### src/rtl/csr_amm_bridge_pkg.sv
// Shared definitions for the CSR-to-Avalon-MM indirect access bridge:
// register offsets inside the 8-word window, CTRL/STATUS bit positions,
// and the access state machine encoding.
package csr_amm_bridge_pkg;

  // Word offsets from the window base
  localparam logic [2:0] REG_CTRL     = 3'd0;
  localparam logic [2:0] REG_ADDR_LO  = 3'd1;
  localparam logic [2:0] REG_ADDR_HI  = 3'd2;
  localparam logic [2:0] REG_WDATA_LO = 3'd3;
  localparam logic [2:0] REG_WDATA_HI = 3'd4;
  localparam logic [2:0] REG_RDATA_LO = 3'd5;
  localparam logic [2:0] REG_RDATA_HI = 3'd6;
  localparam logic [2:0] REG_TIMEOUT  = 3'd7;

  // CTRL write fields
  localparam int CTRL_GO      = 0;
  localparam int CTRL_RNW     = 1;
  localparam int CTRL_BE_LSB  = 2;
  localparam int CTRL_CLR_ERR = 15;

  // CTRL read (status) fields
  localparam int STAT_BUSY = 0;
  localparam int STAT_DONE = 8;
  localparam int STAT_ERR  = 9;

  typedef enum logic [1:0] {
    ST_IDLE    = 2'd0,
    ST_WR      = 2'd1,
    ST_RD_REQ  = 2'd2,
    ST_RD_WAIT = 2'd3
  } state_t;

endpackage

### src/rtl/csr_if.sv
// Simple register-bus interface: word address, per-byte enables, write
// strobe, and a combinational read-data return from the slave.
interface csr_if #(
  parameter int ADDR_W = 14,
  parameter int DATA_W = 16
);
  logic [ADDR_W-1:0]   addr;
  logic [DATA_W/8-1:0] be;
  logic [DATA_W-1:0]   wr_data;
  logic                wr_en;
  logic [DATA_W-1:0]   rd_data;

  modport slave  (input addr, be, wr_data, wr_en, output rd_data);
  modport master (output addr, be, wr_data, wr_en, input rd_data);
endinterface

### src/rtl/csr_to_avalon_mm_master.sv
// Indirect-access bridge: an 8-word CSR window that launches one 32-bit
// single-beat Avalon-MM read or write and reports busy/done/err.
// Optional macro AMM_TIMEOUT_EN adds a per-access timeout counter loaded
// from the TIMEOUT register; without it the bridge waits indefinitely.
//
// Avalon handshake: a request (read or write) is held with stable address,
// data and byteenable until a cycle where waitrequest is low; that cycle is
// the acceptance. Read data is taken only on a readdatavalid cycle while a
// read is outstanding (acceptance cycle included); any other readdatavalid
// is ignored.
module csr_to_avalon_mm_master
  import csr_amm_bridge_pkg::*;
#(
  parameter int CSR_ADDR_W = 14,
  parameter int CSR_DATA_W = 16,
  parameter int BASE_ADDR  = 0,
  parameter int AMM_ADDR_W = 32,
  parameter int AMM_DATA_W = 32,
  parameter int TIMEOUT_W  = 16,
  localparam int AMM_BE_W  = AMM_DATA_W / 8
) (
  input  logic                  clk_i,
  input  logic                  rst_i,
  csr_if.slave                  csr_if,
  output logic [AMM_ADDR_W-1:0] amm_address_o,
  output logic                  amm_write_o,
  output logic                  amm_read_o,
  output logic [AMM_DATA_W-1:0] amm_writedata_o,
  output logic [AMM_BE_W-1:0]   amm_byteenable_o,
  input  logic                  amm_waitrequest_i,
  input  logic [AMM_DATA_W-1:0] amm_readdata_i,
  input  logic                  amm_readdatavalid_i,
  output state_t                dbg_state_o
);

  if (AMM_DATA_W != 2 * CSR_DATA_W) begin : g_bad_data_w
    $error("AMM_DATA_W must be twice CSR_DATA_W");
  end
  if (TIMEOUT_W < 1 || TIMEOUT_W > CSR_DATA_W) begin : g_bad_timeout_w
    $error("TIMEOUT_W must be 1..CSR_DATA_W");
  end

  state_t                  r_state, w_next;
  logic                    r_rnw, r_done, r_err;
  logic [3:0]              r_be;
  logic [CSR_DATA_W-1:0]   r_addr_lo, r_addr_hi, r_wdata_lo, r_wdata_hi;
  logic [CSR_DATA_W-1:0]   r_rdata_lo, r_rdata_hi;
  logic [CSR_ADDR_W-1:0]   w_off;
  logic [2:0]              w_reg;
  logic                    w_in_win, w_wr, w_wr_cfg, w_busy, w_go, w_clr_err;
  logic                    w_wr_done, w_rd_done, w_timeout;
  logic [2*CSR_DATA_W-1:0] w_addr_full;
  logic [CSR_DATA_W-1:0]   w_rd_data;

  // Merge new data into a register honouring the per-byte enables
  function automatic logic [CSR_DATA_W-1:0] f_merge(
    input logic [CSR_DATA_W-1:0]   old_v,
    input logic [CSR_DATA_W-1:0]   new_v,
    input logic [CSR_DATA_W/8-1:0] be
  );
    logic [CSR_DATA_W-1:0] v;
    v = old_v;
    for (int b = 0; b < CSR_DATA_W / 8; b++) begin
      if (be[b]) v[b*8 +: 8] = new_v[b*8 +: 8];
    end
    return v;
  endfunction

  // Window decode: offset from base, in range when below 8 (wraps safely)
  assign w_off     = csr_if.addr - CSR_ADDR_W'(BASE_ADDR);
  assign w_in_win  = (w_off < CSR_ADDR_W'(8));
  assign w_reg     = w_off[2:0];
  assign w_wr      = csr_if.wr_en && w_in_win;
  assign w_busy    = (r_state != ST_IDLE);
  assign w_wr_cfg  = w_wr && !w_busy;
  assign w_go      = w_wr_cfg && (w_reg == REG_CTRL) && csr_if.be[0] && csr_if.wr_data[CTRL_GO];
  assign w_clr_err = w_wr && (w_reg == REG_CTRL) && csr_if.be[1] && csr_if.wr_data[CTRL_CLR_ERR];

  // Completion events; they take priority over a coincident timeout
  assign w_wr_done = (r_state == ST_WR) && !amm_waitrequest_i;
  assign w_rd_done = ((r_state == ST_RD_REQ) && !amm_waitrequest_i && amm_readdatavalid_i) ||
                     ((r_state == ST_RD_WAIT) && amm_readdatavalid_i);

`ifdef AMM_TIMEOUT_EN
  logic [CSR_DATA_W-1:0] r_timeout;
  logic [TIMEOUT_W-1:0]  r_to_cnt;
  logic                  r_to_armed;

  // Expire on the last counted cycle so the request is held exactly TIMEOUT cycles
  assign w_timeout = w_busy && r_to_armed && (r_to_cnt == TIMEOUT_W'(1)) && !w_wr_done && !w_rd_done;

  // Timeout counter: loaded on go, counts down while an access is in flight
  always_ff @(posedge clk_i or posedge rst_i) begin
    if (rst_i) begin
      r_to_cnt   <= '0;
      r_to_armed <= 1'b0;
    end else if (w_go) begin
      r_to_cnt   <= TIMEOUT_W'(r_timeout);
      r_to_armed <= (r_timeout != '0);
    end else if (w_busy && r_to_cnt != '0) begin
      r_to_cnt   <= r_to_cnt - TIMEOUT_W'(1);
    end
  end
`else
  assign w_timeout = 1'b0;
`endif

  // State register
  always_ff @(posedge clk_i or posedge rst_i) begin
    if (rst_i) r_state <= ST_IDLE;
    else       r_state <= w_next;
  end

  // Next-state logic
  always_comb begin
    w_next = r_state;
    case (r_state)
      ST_IDLE:    if (w_go) w_next = csr_if.wr_data[CTRL_RNW] ? ST_RD_REQ : ST_WR;
      ST_WR:      if (!amm_waitrequest_i) w_next = ST_IDLE;
      ST_RD_REQ:  if (!amm_waitrequest_i) w_next = amm_readdatavalid_i ? ST_IDLE : ST_RD_WAIT;
      ST_RD_WAIT: if (amm_readdatavalid_i) w_next = ST_IDLE;
      default:    w_next = ST_IDLE;
    endcase
    if (w_timeout) w_next = ST_IDLE;
  end

  // Request outputs decoded from state
  always_comb begin
    amm_write_o = 1'b0;
    amm_read_o  = 1'b0;
    case (r_state)
      ST_WR:     amm_write_o = 1'b1;
      ST_RD_REQ: amm_read_o  = 1'b1;
      default:   ;
    endcase
  end

  assign w_addr_full      = {r_addr_hi, r_addr_lo};
  assign amm_address_o    = w_addr_full[AMM_ADDR_W-1:0];
  assign amm_writedata_o  = {r_wdata_hi, r_wdata_lo};
  assign amm_byteenable_o = AMM_BE_W'(r_be);
  assign dbg_state_o      = r_state;

  // Register file: config writes when idle, status and read-data capture
  always_ff @(posedge clk_i or posedge rst_i) begin
    if (rst_i) begin
      r_rnw      <= 1'b0;
      r_be       <= '0;
      r_done     <= 1'b0;
      r_err      <= 1'b0;
      r_addr_lo  <= '0;
      r_addr_hi  <= '0;
      r_wdata_lo <= '0;
      r_wdata_hi <= '0;
      r_rdata_lo <= '0;
      r_rdata_hi <= '0;
`ifdef AMM_TIMEOUT_EN
      r_timeout  <= '1;
`endif
    end else begin
      if (w_wr_cfg) begin
        case (w_reg)
          REG_CTRL: if (csr_if.be[0]) begin
            r_rnw <= csr_if.wr_data[CTRL_RNW];
            r_be  <= csr_if.wr_data[CTRL_BE_LSB +: 4];
          end
          REG_ADDR_LO:  r_addr_lo  <= f_merge(r_addr_lo,  csr_if.wr_data, csr_if.be);
          REG_ADDR_HI:  r_addr_hi  <= f_merge(r_addr_hi,  csr_if.wr_data, csr_if.be);
          REG_WDATA_LO: r_wdata_lo <= f_merge(r_wdata_lo, csr_if.wr_data, csr_if.be);
          REG_WDATA_HI: r_wdata_hi <= f_merge(r_wdata_hi, csr_if.wr_data, csr_if.be);
`ifdef AMM_TIMEOUT_EN
          REG_TIMEOUT:  r_timeout  <= f_merge(r_timeout,  csr_if.wr_data, csr_if.be);
`endif
          default: ;
        endcase
      end
      if (w_go) r_done <= 1'b0;
      if (w_wr_done || w_rd_done) r_done <= 1'b1;
      if (w_rd_done) begin
        r_rdata_lo <= amm_readdata_i[CSR_DATA_W-1:0];
        r_rdata_hi <= amm_readdata_i[AMM_DATA_W-1:CSR_DATA_W];
      end
      if (w_clr_err) r_err <= 1'b0;
      if (w_timeout) begin
        r_err  <= 1'b1;
        r_done <= 1'b0;
      end
    end
  end

  // Combinational read mux, zero outside the window
  always_comb begin
    w_rd_data = '0;
    if (w_in_win) begin
      case (w_reg)
        REG_CTRL: begin
          w_rd_data[STAT_BUSY]         = w_busy;
          w_rd_data[CTRL_RNW]          = r_rnw;
          w_rd_data[CTRL_BE_LSB +: 4]  = r_be;
          w_rd_data[STAT_DONE]         = r_done;
          w_rd_data[STAT_ERR]          = r_err;
        end
        REG_ADDR_LO:  w_rd_data = r_addr_lo;
        REG_ADDR_HI:  w_rd_data = r_addr_hi;
        REG_WDATA_LO: w_rd_data = r_wdata_lo;
        REG_WDATA_HI: w_rd_data = r_wdata_hi;
        REG_RDATA_LO: w_rd_data = r_rdata_lo;
        REG_RDATA_HI: w_rd_data = r_rdata_hi;
`ifdef AMM_TIMEOUT_EN
        REG_TIMEOUT:  w_rd_data = r_timeout;
`endif
        default: ;
      endcase
    end
  end

  assign csr_if.rd_data = w_rd_data;

endmodule

### src/flat_wrapper.sv
// flat-port wrapper written by rule: the top's interface ports become plain ports
module csr_to_avalon_mm_master_flat import csr_amm_bridge_pkg::*;
#(
  parameter int CSR_ADDR_W = 14,
  parameter int CSR_DATA_W = 16,
  parameter int BASE_ADDR  = 0,
  parameter int AMM_ADDR_W = 32,
  parameter int AMM_DATA_W = 32,
  parameter int TIMEOUT_W  = 16,
  localparam int AMM_BE_W  = AMM_DATA_W / 8
)
  (clk_i, rst_i, amm_address_o, amm_write_o, amm_read_o, amm_writedata_o, amm_byteenable_o, amm_waitrequest_i, amm_readdata_i, amm_readdatavalid_i, dbg_state_o, csr_if_addr, csr_if_be, csr_if_wr_data, csr_if_wr_en, csr_if_rd_data);
  csr_if #(.ADDR_W(14), .DATA_W(16)) csr_if_i ();
  input  logic clk_i;
  input  logic rst_i;
  output logic [AMM_ADDR_W-1:0] amm_address_o;
  output logic amm_write_o;
  output logic amm_read_o;
  output logic [AMM_DATA_W-1:0] amm_writedata_o;
  output logic [AMM_BE_W-1:0] amm_byteenable_o;
  input  logic amm_waitrequest_i;
  input  logic [AMM_DATA_W-1:0] amm_readdata_i;
  input  logic amm_readdatavalid_i;
  output state_t dbg_state_o;
  input wire logic [$bits(csr_if_i.addr)-1:0] csr_if_addr;
  input wire logic [$bits(csr_if_i.be)-1:0] csr_if_be;
  input wire logic [$bits(csr_if_i.wr_data)-1:0] csr_if_wr_data;
  input wire logic [$bits(csr_if_i.wr_en)-1:0] csr_if_wr_en;
  output wire logic [$bits(csr_if_i.rd_data)-1:0] csr_if_rd_data;
  assign csr_if_i.addr = csr_if_addr;
  assign csr_if_i.be = csr_if_be;
  assign csr_if_i.wr_data = csr_if_wr_data;
  assign csr_if_i.wr_en = csr_if_wr_en;
  assign csr_if_rd_data = csr_if_i.rd_data;
  csr_to_avalon_mm_master #(.CSR_ADDR_W(CSR_ADDR_W), .CSR_DATA_W(CSR_DATA_W), .BASE_ADDR(BASE_ADDR), .AMM_ADDR_W(AMM_ADDR_W), .AMM_DATA_W(AMM_DATA_W), .TIMEOUT_W(TIMEOUT_W)) u_core (.clk_i(clk_i), .rst_i(rst_i), .csr_if(csr_if_i), .amm_address_o(amm_address_o), .amm_write_o(amm_write_o), .amm_read_o(amm_read_o), .amm_writedata_o(amm_writedata_o), .amm_byteenable_o(amm_byteenable_o), .amm_waitrequest_i(amm_waitrequest_i), .amm_readdata_i(amm_readdata_i), .amm_readdatavalid_i(amm_readdatavalid_i), .dbg_state_o(dbg_state_o));
endmodule
### config.mk
export PLATFORM = ihp-sg13g2
export DESIGN_NAME = csr_to_avalon_mm_master_flat
export DESIGN_NICKNAME = d
export VERILOG_FILES = /design/src/rtl/csr_amm_bridge_pkg.sv /design/src/rtl/csr_if.sv /design/src/rtl/csr_to_avalon_mm_master.sv /design/src/flat_wrapper.sv
export SDC_FILE = /design/constraint.sdc
export NUM_CORES = 1
export LEC_CHECK = 0
export BUFFER_PORTS_ARGS = -buffer_cell sg13g2_buf_2
export CAP_MARGIN = 20
export CORE_UTILIZATION = 49
export CTS_BUF_LIST = sg13g2_buf_8
export CTS_CLUSTER_DIAMETER = 80
export CTS_CLUSTER_SIZE = 7
export DETAILED_ROUTE_END_ITERATION = 8
export GPL_TIMING_DRIVEN = 0
export HOLD_SLACK_MARGIN = 0.06
export PLACE_DENSITY = 0.83
export SLEW_MARGIN = 20
export SYNTH_ARGS = -nofsm -noshare
export SYNTH_HDL_FRONTEND = slang
export SYNTH_SLANG_ARGS = --single-unit
### constraint.sdc
create_clock -name clk_i -period 2.7 [get_ports clk_i]
set_clock_uncertainty 0.1 [all_clocks]
set_input_delay 0.54 -clock clk_i [delete_from_list [all_inputs] [get_ports clk_i]]
set_output_delay 0.54 -clock clk_i [all_outputs]
set_load 0.02 [all_outputs]
**Word level (Yosys, flattened, before mapping)**

Cells that the tools add are included.

- Bits in latches: 0
- Memories kept: 0
- Output and inout bits: 88
- Register bits after elaboration: 104
- Logic and storage cells: 71
- Bits in read-only memories: 0
- Bits of input ports: 69
- Bits in writable memories: 0

- Multiply operators: 0
- Divide/modulo/power cells: 0
- Shift operators: 0
- Add/subtract/negate cells: 0
- $lt $le $gt $ge: 1
- Bitwise gates (word level): 0
- Multiplexer cells: 16
- Reductions and logical operators: 27
- Equal/unequal tests: 13

Operator list:

| kind | count |
|---|---|
| 6-bit one-hot mux with 7 select lines | 1 |
| 6-bit one-hot mux with 6 select lines | 1 |
| 3-bit AND reduction | 9 |
| 16-bit 2-to-1 mux | 1 |
| 14-bit by 4-bit less-than comparator with 1-bit output, second input constant | 1 |
| 2-bit one-hot mux with 7 select lines | 1 |
| 2-bit 2-to-1 mux | 6 |
| 2-bit one-hot mux with 6 select lines | 1 |
| 3-bit == test, second input constant | 3 |
| 1-bit logical AND | 9 |
| 2-bit one-hot mux with 4 select lines | 1 |
| 3-bit by 2-bit == test with 1-bit output, second input constant | 2 |
| 2-bit inequality test, second input constant | 3 |
| 2-bit == test, second input constant | 2 |
| 1-bit 2-to-1 mux | 4 |
| 4-bit AND reduction | 1 |
| 2-bit nonzero test | 2 |
| 3-bit by 1-bit == test with 1-bit output, second input constant | 1 |
| 3-bit zero test | 1 |
| 2-bit by 1-bit == test with 1-bit output, second input constant | 1 |
| 1-bit zero test | 2 |
| 2-bit zero test | 1 |
| 1-bit logical OR | 2 |
| 2-bit by 1-bit inequality test with 1-bit output, second input constant | 1 |

**Longest topological paths before layout**

Gate-level depths: netlist (run 1).

- Depth in word-level cells: 8
- Mapped depth: 7
- Gate-level depth less buffers: 4

**Worst setup path after synthesis (run 1)**

OpenSTA, ideal clock, no wires.

- Path kind: input to output
- Start point: input port csr_if_addr[9]
- End point: output port csr_if_rd_data[12]
- Data arrival time: 1419 ps
- Stages on the path: 5
- Buffers on the path: 2
- Required time: 2060 ps
- Slack: 641 ps
- Path through: nor4_2 -> nand3_1 -> buf_2 -> buf_1 -> nor3_1

- Word-level cells in the longest chain between the ends: 2

Ends and longest elaborated chain:

| what | line | RTL |
|---|---|---|
| start, declared | flat_wrapper.sv:25 | `input wire logic [$bits(csr_if_i.addr)-1:0] csr_if_addr;` |
| 14-bit by 4-bit less-than comparator with 1-bit output | csr_to_avalon_mm_master.sv:71 | `assign w_in_win = (w_off < CSR_ADDR_W'(8));` |
| 16-bit 2-to-1 mux | csr_to_avalon_mm_master.sv:194 | `if (w_in_win) begin` |
| end, declared | flat_wrapper.sv:29 | `output wire logic [$bits(csr_if_i.rd_data)-1:0] csr_if_rd_data;` |

Every way passes these cells.

**Worst setup path after layout (run 1)**

- Start point: input port csr_if_addr[1]
- End point: output port csr_if_rd_data[9]

- Word-level cells in the longest chain between the ends: 3
- Elaborated cells between the ends (all ways): 10
- Those cells by class: order compare: 1; eq/ne: 6; mux: 2; reduce/logical: 1

Ends and longest elaborated chain:

| what | line |
|---|---|
| parallel branches: the longest is 2 deep, another holds 14-bit by 4-bit less-than comparator with 1-bit output | -- |
| 16-bit 2-to-1 mux * | csr_to_avalon_mm_master.sv:194 |

Every way passes the cells marked *.

==> results of run 1 <==
==> how the worst max path moves through the flow <==
stage                              start                                      to  slack [ns]
after floorplan                    rst_i  u_core.amm_byteenable_o[0]$_DFFE_PP0P_        0.06
after global placement             rst_i         u_core.r_addr_hi[1]$_DFFE_PP0P_       -0.58
after detailed placement  csr_if_addr[2]                       csr_if_rd_data[5]       -0.02
after CTS                 csr_if_addr[2]                       csr_if_rd_data[5]        0.10
after global routing      csr_if_addr[1]                       csr_if_rd_data[9]       0.006
final                     csr_if_addr[1]                       csr_if_rd_data[9]        0.10
==> flip-flops by register name, indices dropped and copies added, names as in the netlist <==
name and flops:
u_core.r_done 1, u_core.r_addr_hi 16, u_core.r_wdata_hi 16, u_core.r_rdata_hi 16, u_core.r_rdata_lo 16, u_core.r_rnw 1, u_core.r_addr_lo 16, u_core.amm_byteenable_o 4
u_core.r_wdata_lo 16, u_core.dbg_state_o 2
==> layer usage <==
metal   vias up  global-route usage
Metal3      152              0.1723
Metal4        8            0.002301
Metal1     1979                   -
Metal5        -                   0
Metal2     1921              0.2730
==> timing repair <==
action,in CTS,in global routing
endpoints found under the hold margin,0,0
endpoints found under the setup margin,2,1
resized for setup,1,1
==> power by group <==
group          switching, mW  total, mW  internal [mW]
registers            0.00202       2.09           2.08
clock network          0.385      0.853          0.468
logic                 0.0908      0.155         0.0637
total                  0.477       3.09           2.62
==> cell usage after synthesis (all sizes together) (3+ instances only) <==
library cell  number  share of area
a22oi              9          0.011
mux2             125           0.25
nor2              12         0.0094
nand2b             4         0.0039
nand2              5         0.0039
nand4              6         0.0071
nor2b             12          0.012
and4               4         0.0063
a21oi              9         0.0089
nor3              13          0.013
dfrbpq           104           0.55
nand3              3         0.0030
o21ai              7         0.0069
or2                6         0.0059
and2               4         0.0039
nor4               3         0.0059
a221oi            17          0.027
inv                8         0.0047
buf               30          0.034
nand3b            10          0.014
mux4               5          0.021
==> cell families (layout without fill, tap and decap cells) <==
| kind of cell | count (synthesis) | after routing | synth area share |
|---|---|---|---|
| AND/OR/NAND/NOR | 83 | 83 | 0.08914 |
| multiplexers | 130 | 130 | 0.2666 |
| buffers and inverters | 38 | 251 | 0.03857 |
| flip-flops | 104 | 104 | 0.5526 |
| AO/OA/AOI/OAI | 42 | 42 | 0.05309 |
==> critical path, cell delays in order <==
cell	delay, ns
buf_1	0.09
buf_1	0.17
inv_1	0.23
buf_1	0.19
buf_1	0.28
a221oi_1	0.15
nor3_1	0.17
buf_2	0.14
==> metrics by stage <==
| step | instances | total power [mW] | utilization |
|---|---|---|---|
| after floorplan | 397 | 2.185 | - |
| after global placement | 549 | 2.253 | 0.5857 |
| after detailed placement | 585 | 2.260 | 0.6001 |
| after CTS | 610 | 3.092 | 0.6248 |
| after global routing | 610 | 3.158 | 0.6249 |
| final | 610 | 3.094 | 0.6249 |
==> final cells by class <==
cell class / count / area [um2] / area share
clock inverter: 8 / 43.55 / 0.003850
timing repair buffer: 188 / 1644 / 0.1454
multi-input combinational: 255 / 3770 / 0.3334
buffer: 30 / 312.1 / 0.02759
clock buffer: 17 / 401.0 / 0.03546
inverter: 8 / 43.55 / 0.003850
sequential: 104 / 5095 / 0.4505
==> results.yml, run 1 <==
place:
  placed_area_mm2: 0.01086
  gp_congestion: 0.5822
  pre_cts_slack_ns: -0.02394
  port_buffers: 152
  hpwlAfterDp_um: 18840
global_routing:
  grt_max_degree: 17
  overflow: 0
  first_global_vias: 4296
  grtUsageTotal: 0.1092
  antenna_found_initial: 0
  grt_pass1_wl_um: 34370
worst_setup_path:
  critical_path_required_ns: 2.06
  startpoint_type: "primary input"
  reg2reg_slack_ns: 0.91
  cp.arrival_ns: 1.96
  timing.rr.start: "u_core.dbg_state_o[1]$_DFFE_PP0P_"
  timing.rr.end: "u_core.r_rdata_hi[4]$_DFFE_PP0P_"
  cp_max_fo: 8
  reg2reg_depth: 7
  end_kind: "primary output"
  path_class: "in -> out"
clock_tree:
  clkTransAtPathRegs_ns: 0.03
  root_buffer: "buf_8"
  cts_setup_buffers: 0
  htree_levels: 4
  clockBufferDepth: 2
  insertion_delay_ns: 0.24
  cts_tree: "done"
  cts_buffers: 17
  ctsHoldBuffers: 0
  cts.sinks: 104
floorplanning:
  die_x_um: 172.2
  dieHeight_um: 172.2
  rows: 35
  core-area_mm2: 0.01810
  initial_core_util: 0.5095
  ios: 157
  taps: 0
  dieArea_mm2: 0.02965
routing:
  vias_per_cell: 6.656
  wl_metal4_um: 841
  wl_metal3_um: 10780
  drtIter0Drc: 347
  ant_nets: 0
  dr_total_vias: 4060
  postRouteWirelength_um: 24150
  drt-metal2-wl_um: 12520
  top_layer: "Metal5"
  wl_per_cell_um: 39.59
  drt_pass1_iterations: 6
  drc: 0
worst_hold_path:
  holdPathStages: 1
  min-delay-start: "u_core.r_rnw$_DFFE_PP0P_"
  whs_endpoint: "u_core.r_rnw$_DFFE_PP0P_"
  hp-class: "reg -> reg"
status:
  status: "complete, but fails checks"
  violations: "max-fanout violations"
timing:
  period_needed_ns: 2.600
  setup_viol_count_final: 0
  worst_pin_slew_ns: 0.4137
  holdWs_ns: 0.2182
  drv_slew: 0
  fmax_mhz: 384.6
  setup-tns-final_ns: 0
  hold_viol_final: 0
  post-route-worst-setup-slack_ns: 0.1002
  slew_headroom: 0.8350
  rsz0062_at_grt: "no"
  drv_fanout: 1
  fin_crit_sh: 0.9629
layout:
  nNetsFinal: 673
  stdcell_area_mm2: 0.01131
  mostFrequentLayoutCells: "164 x buf_2, 125 x mux2_1, 104 x dfrbpq_1, 46 x buf_1, 19 x buf_8"
  drive_above_1_share: 0.3131
  syn2layout_area_growth_pct: 22.65
  antennaDiodeCount: 0
  layout_commonest_cell: "buf_2"
  fillers: 903
job:
  drv_cap: 0
synthesis:
  ys_seq_area_frac: 0.5526
  ys_seq_elements: 104
  avgSynthCellArea_um2: 23.23
  synthFlopType: "dfrbpq_1"
  ys_types: 26
  synthCells: 397
  syn_nets: 466
  yosysWarnings: 1
  synth_area_mm2: 0.009221
power:
  peakVddDrop_uv: 5925
  power.density_mw_per_mm2: 273.6
  power_leakage_nw: 498.4
Power figures use the tool's default switching activity.
==> run 2, diff against run 1 <==
- CORE_ASPECT_RATIO: default -> 1.5
==> results.yml, run 2 (synthesis gave the netlist of run 1 again) <==
clock_tree:
  root_buffer: "buf_8"
  htree_levels: 4
  ctsHoldBuffers: 0
  clkTransAtPathRegs_ns: 0.04
  post_cts_resized: 0
  cts_tree: "done"
  cts_buffers: 17
  insertion_delay_ns: 0.23
  cts_setup_buffers: 0
  cts.sinks: 104
  clockBufferDepth: 2
worst_setup_path:
  cp_max_fo: 8
  timing.rr.start: "u_core.dbg_state_o[1]$_DFFE_PP0P_"
  startpoint_type: "primary input"
  timing.rr.end: "u_core.r_rdata_hi[4]$_DFFE_PP0P_"
  end_kind: "primary output"
  critical_path_required_ns: 2.06
  reg2reg_slack_ns: 0.91
  cp.arrival_ns: 1.96
  path_class: "in -> out"
  reg2reg_depth: 7
floorplanning:
  initial_core_util: 0.4978
  core-area_mm2: 0.01852
  die_x_um: 147.0
  rows: 44
  dieArea_mm2: 0.02984
  taps: 0
  dieHeight_um: 203.0
  ios: 157
timing:
  setup-tns-final_ns: 0
  fin_crit_sh: 0.9646
  fmax_mhz: 384.0
  worst_pin_slew_ns: 0.4899
  period_needed_ns: 2.604
  drv_slew: 0
  hold_viol_final: 0
  drv_fanout: 1
  rsz0062_at_grt: "no"
  setup_viol_count_final: 0
  slew_headroom: 0.8046
layout:
  layout_commonest_cell: "buf_2"
  mostFrequentLayoutCells: "163 x buf_2, 125 x mux2_1, 104 x dfrbpq_1, 46 x buf_1, 19 x buf_8"
  final_cells: 609
  drive_above_1_share: 0.3120
  antennaDiodeCount: 0
  syn2layout_area_growth_pct: 22.55
  fin_util: 0.6101
  nNetsFinal: 672
routing:
  drt_pass1_iterations: 5
  wl_metal3_um: 9703
  postRouteWirelength_um: 23910
  wl_per_cell_um: 39.26
  wl_metal4_um: 1073
  drt-metal2-wl_um: 13110
  drtIter0Drc: 249
  vias_per_cell: 6.744
  ant_nets: 0
  drc: 0
  dr_total_vias: 4107
place:
  gp_congestion: 0.5669
  dpl.cell_count: 584
  port_buffers: 152
  hpwlAfterDp_um: 18900
global_routing:
  overflow: 0
  antenna_found_initial: 0
  grt_max_degree: 17
  grtUsageTotal: 0.1091
  grt_pass1_wl_um: 34820
  first_global_vias: 4251
worst_hold_path:
  min-delay-start: "u_core.r_rdata_hi[11]$_DFFE_PP0P_"
  hp-class: "reg -> reg"
  holdPathStages: 1
  whs_endpoint: "u_core.r_rdata_hi[11]$_DFFE_PP0P_"
power:
  clkPwrFrac: 0.276
  peakVddDrop_uv: 9454
  swShare: 0.1539
  power.density_mw_per_mm2: 273.6
  p_int_mw: 2.616
  comb_power_share: 0.050
  power_switching_mw: 0.4757
  pwr-share-seq: 0.675
  power_leakage_nw: 521.9
  power_mw: 3.092
status:
  status: "complete, but fails checks"
  violations: "max-fanout violations"
job:
  drv_cap: 0
-- run 2: changes by cell type in the layout (fill, tap and decap cells not counted) --
cell,change
buf_2,-1
-- run 2: layout make-up --
| class | count | area, um2 |
|---|---|---|
| flip-flops and latches | 104 | 5095 |
| repair buffers | 187 | 1635 |
| clock inverters | 8 | 43.55 |
| inverters | 8 | 43.55 |
| clock buffers | 17 | 401.0 |
| plain buffers | 30 | 312.1 |
| fillers | 950 | 7221 |
| multi-input cells | 255 | 3770 |
-- run 2: critical path, cell delays in order --
cell and delay (ns):
buf_1 0.10, buf_1 0.19, inv_1 0.26, buf_1 0.18, buf_1 0.25, a221oi_1 0.15
nor3_1 0.16, buf_2 0.14
-- run 2: power groups by stage --
stage | clock network [mW] | registers, mW | logic, mW
after floorplan | 0 | 2.12 | 0.0695
after global placement | 0 | 2.12 | 0.135
after detailed placement | 0 | 2.11 | 0.152
after CTS | 0.859 | 2.09 | 0.153
after global routing | 0.907 | 2.08 | 0.164
final | 0.853 | 2.09 | 0.153
-- run 2: worst max-delay path by stage --
| stage | start | to | slack (ns) |
|---|---|---|---|
| floorplan | rst_i | u_core.amm_byteenable_o[0]$_DFFE_PP0P_ | 0.06 |
| global placement | rst_i | u_core.r_addr_lo[13]$_DFFE_PP0P_ | -0.56 |
| detailed placement | csr_if_addr[2] | csr_if_rd_data[5] | 0.08 |
| CTS | csr_if_addr[2] | csr_if_rd_data[5] | 0.08 |
| global route | csr_if_addr[1] | csr_if_rd_data[15] | 0.02 |
| finish | csr_if_addr[1] | csr_if_rd_data[15] | 0.1 |
-- run 2: metrics by stage --
step           hold slack (ns)  worst slack (ns)  area [um2]
2_1_floorplan           0.1959           0.06368        9221
3_3_place_gp            0.2083           -0.5552       10600
3_5_place_dp            0.2097           0.08209       10850
4_1_cts                 0.2204           0.08204       11300
5_1_grt                 0.2245           0.02004       11300
6_report                0.2183           0.09561       11300
-- run 2: per-layer routing --
| layer | GRT usage | vias up | share of wire |
|---|---|---|---|
| Metal1 | - | 1980 | - |
| Metal2 | 0.2924 | 1979 | 0.55 |
| Metal3 | 0.1540 | 142 | 0.41 |
| Metal4 | 0.006070 | 6 | 0.045 |
| Metal5 | 0 | - | 0.0011 |
==> run 3, diff against run 2 <==
- CORE_UTILIZATION: 49 -> 40
- PLACE_DENSITY: 0.83 -> 0.67
- SLEW_MARGIN: 20 -> default
- clock period: 2.7 -> 3.2 ns (I/O delays scaled with it)
==> results.yml, run 3 (synthesis gave the netlist of run 1 again) <==
status:
  status: "complete, but fails checks"
  violations: "max-fanout violations"
clock_tree:
  clockBufferDepth: 2
  root_buffer: "buf_8"
  post_cts_resized: 0
  cts_tree: "done"
  clkTransAtPathRegs_ns: 0.03
  ctsHoldBuffers: 0
  cts_buffers: 17
  cts.sinks: 104
  insertion_delay_ns: 0.24
  cts_setup_buffers: 0
  htree_levels: 4
global_routing:
  grt_pass1_wl_um: 35460
  overflow: 0
  grtUsageTotal: 0.09537
  antenna_found_initial: 0
  grt_max_degree: 17
  first_global_vias: 4203
worst_setup_path:
  cp_max_fo: 8
  critical_path_required_ns: 2.46
  end_kind: "primary output"
  path_class: "in -> out"
  crit_slowest_cell: "nor2b_1"
  cp.arrival_ns: 2.16
  slowest_delay_ns: 0.43
  critPathBufInv: 4
  startpoint_type: "primary input"
  path_cells: "buf_1, buf_2, buf_1, nor2b_1, a22oi_1, or2_1, a21oi_1, buf_2"
  critPathTopFamily: "buffers and inverters"
routing:
  wl_per_cell_um: 41.01
  wl_metal3_um: 10750
  vias_per_cell: 6.518
  ant_nets: 0
  drtIter0Drc: 205
  postRouteWirelength_um: 24940
  drc: 0
  dr_total_vias: 3963
  drt_pass1_iterations: 4
  drt-metal2-wl_um: 13470
  wl_metal4_um: 724
floorplanning:
  rows: 48
  ios: 157
  dieHeight_um: 221.0
  core-area_mm2: 0.02238
  dieArea_mm2: 0.03512
  initial_core_util: 0.4120
  taps: 0
  die_x_um: 159.0
timing:
  rsz0062_at_grt: "no"
  fmax_mhz: 344.8
  hold_viol_final: 0
  worst_pin_slew_ns: 0.4385
  slew_headroom: 0.8251
  drv_fanout: 1
  drv_slew: 0
  setup_viol_count_final: 0
  fin_crit_sh: 0.9062
  period_needed_ns: 2.900
power:
  power_leakage_nw: 763.5
  power_mw: 2.612
  power.density_mw_per_mm2: 231.3
  peakVddDrop_uv: 4778
job:
  drv_cap: 0
worst_hold_path:
  hp-class: "reg -> reg"
place:
  gp_congestion: 0.5654
  port_buffers: 152
  hpwlAfterDp_um: 19650
layout:
  drive_above_1_share: 0.3109
  antennaDiodeCount: 0
  nNetsFinal: 671
  mostFrequentLayoutCells: "162 x buf_2, 125 x mux2_1, 104 x dfrbpq_1, 46 x buf_1, 19 x buf_8"
  syn2layout_area_growth_pct: 22.45
  layout_commonest_cell: "buf_2"
  fin_util: 0.5045
## run 3: routing by layer
layer,vias to the layer above,global-route usage,part of all wire
Metal3,79,0.1431,0.43
Metal4,0,0.001829,0.029
Metal5,-,0,0
Metal1,1979,-,-
Metal2,1905,0.2507,0.54
## run 3: layout make-up
class | count | area (um2)
clock inverter | 8 | 43.55
fill | 1256 | 11090
timing repair buffer | 186 | 1626
buffer | 30 | 312.1
inverter | 8 | 43.55
multi-input combinational | 255 | 3770
sequential | 104 | 5095
clock buffer | 17 | 401.0
## run 3: final timing paths
path,startpoint,end,slack [ns],cells after the start
min in group asynchronous,rst_i,u_core.r_rdata_lo[9]$_DFFE_PP0P_,0.83,3
max in group asynchronous,rst_i,u_core.amm_byteenable_o[3]$_DFFE_PP0P_,1.55,5
min reg2reg,u_core.r_rdata_lo[6]$_DFFE_PP0P_,u_core.r_rdata_lo[6]$_DFFE_PP0P_,0.22,1
max,csr_if_addr[2],csr_if_rd_data[2],0.30,8
max reg2reg,u_core.dbg_state_o[1]$_DFFE_PP0P_,u_core.r_rdata_hi[11]$_DFFE_PP0P_,1.40,7
min,u_core.r_rdata_lo[6]$_DFFE_PP0P_,u_core.r_rdata_lo[6]$_DFFE_PP0P_,0.22,1
## run 3: stage by stage
| stage | hold slack [ns] | TNS (ns) | cells | cell area [um2] | worst slack (ns) |
|---|---|---|---|---|---|
| after floorplan | 0.1959 | 0 | 397 | 9221 | 0.4637 |
| after global placement | 0.2085 | -21.69 | 549 | 10600 | -0.2353 |
| after detailed placement | 0.2108 | 0 | 583 | 10850 | 0.3123 |
| after CTS | 0.2197 | 0 | 608 | 11290 | 0.3044 |
| after global routing | 0.2280 | 0 | 608 | 11290 | 0.2082 |
| final | 0.2179 | 0 | 608 | 11290 | 0.3001 |
## run 3: power breakdown
group / internal [mW] / switching [mW] / total [mW]
Sequential: 1.76 / 0.00161 / 1.76
Clock: 0.395 / 0.327 / 0.722
Combinational: 0.0532 / 0.0766 / 0.130
Total: 2.21 / 0.405 / 2.61
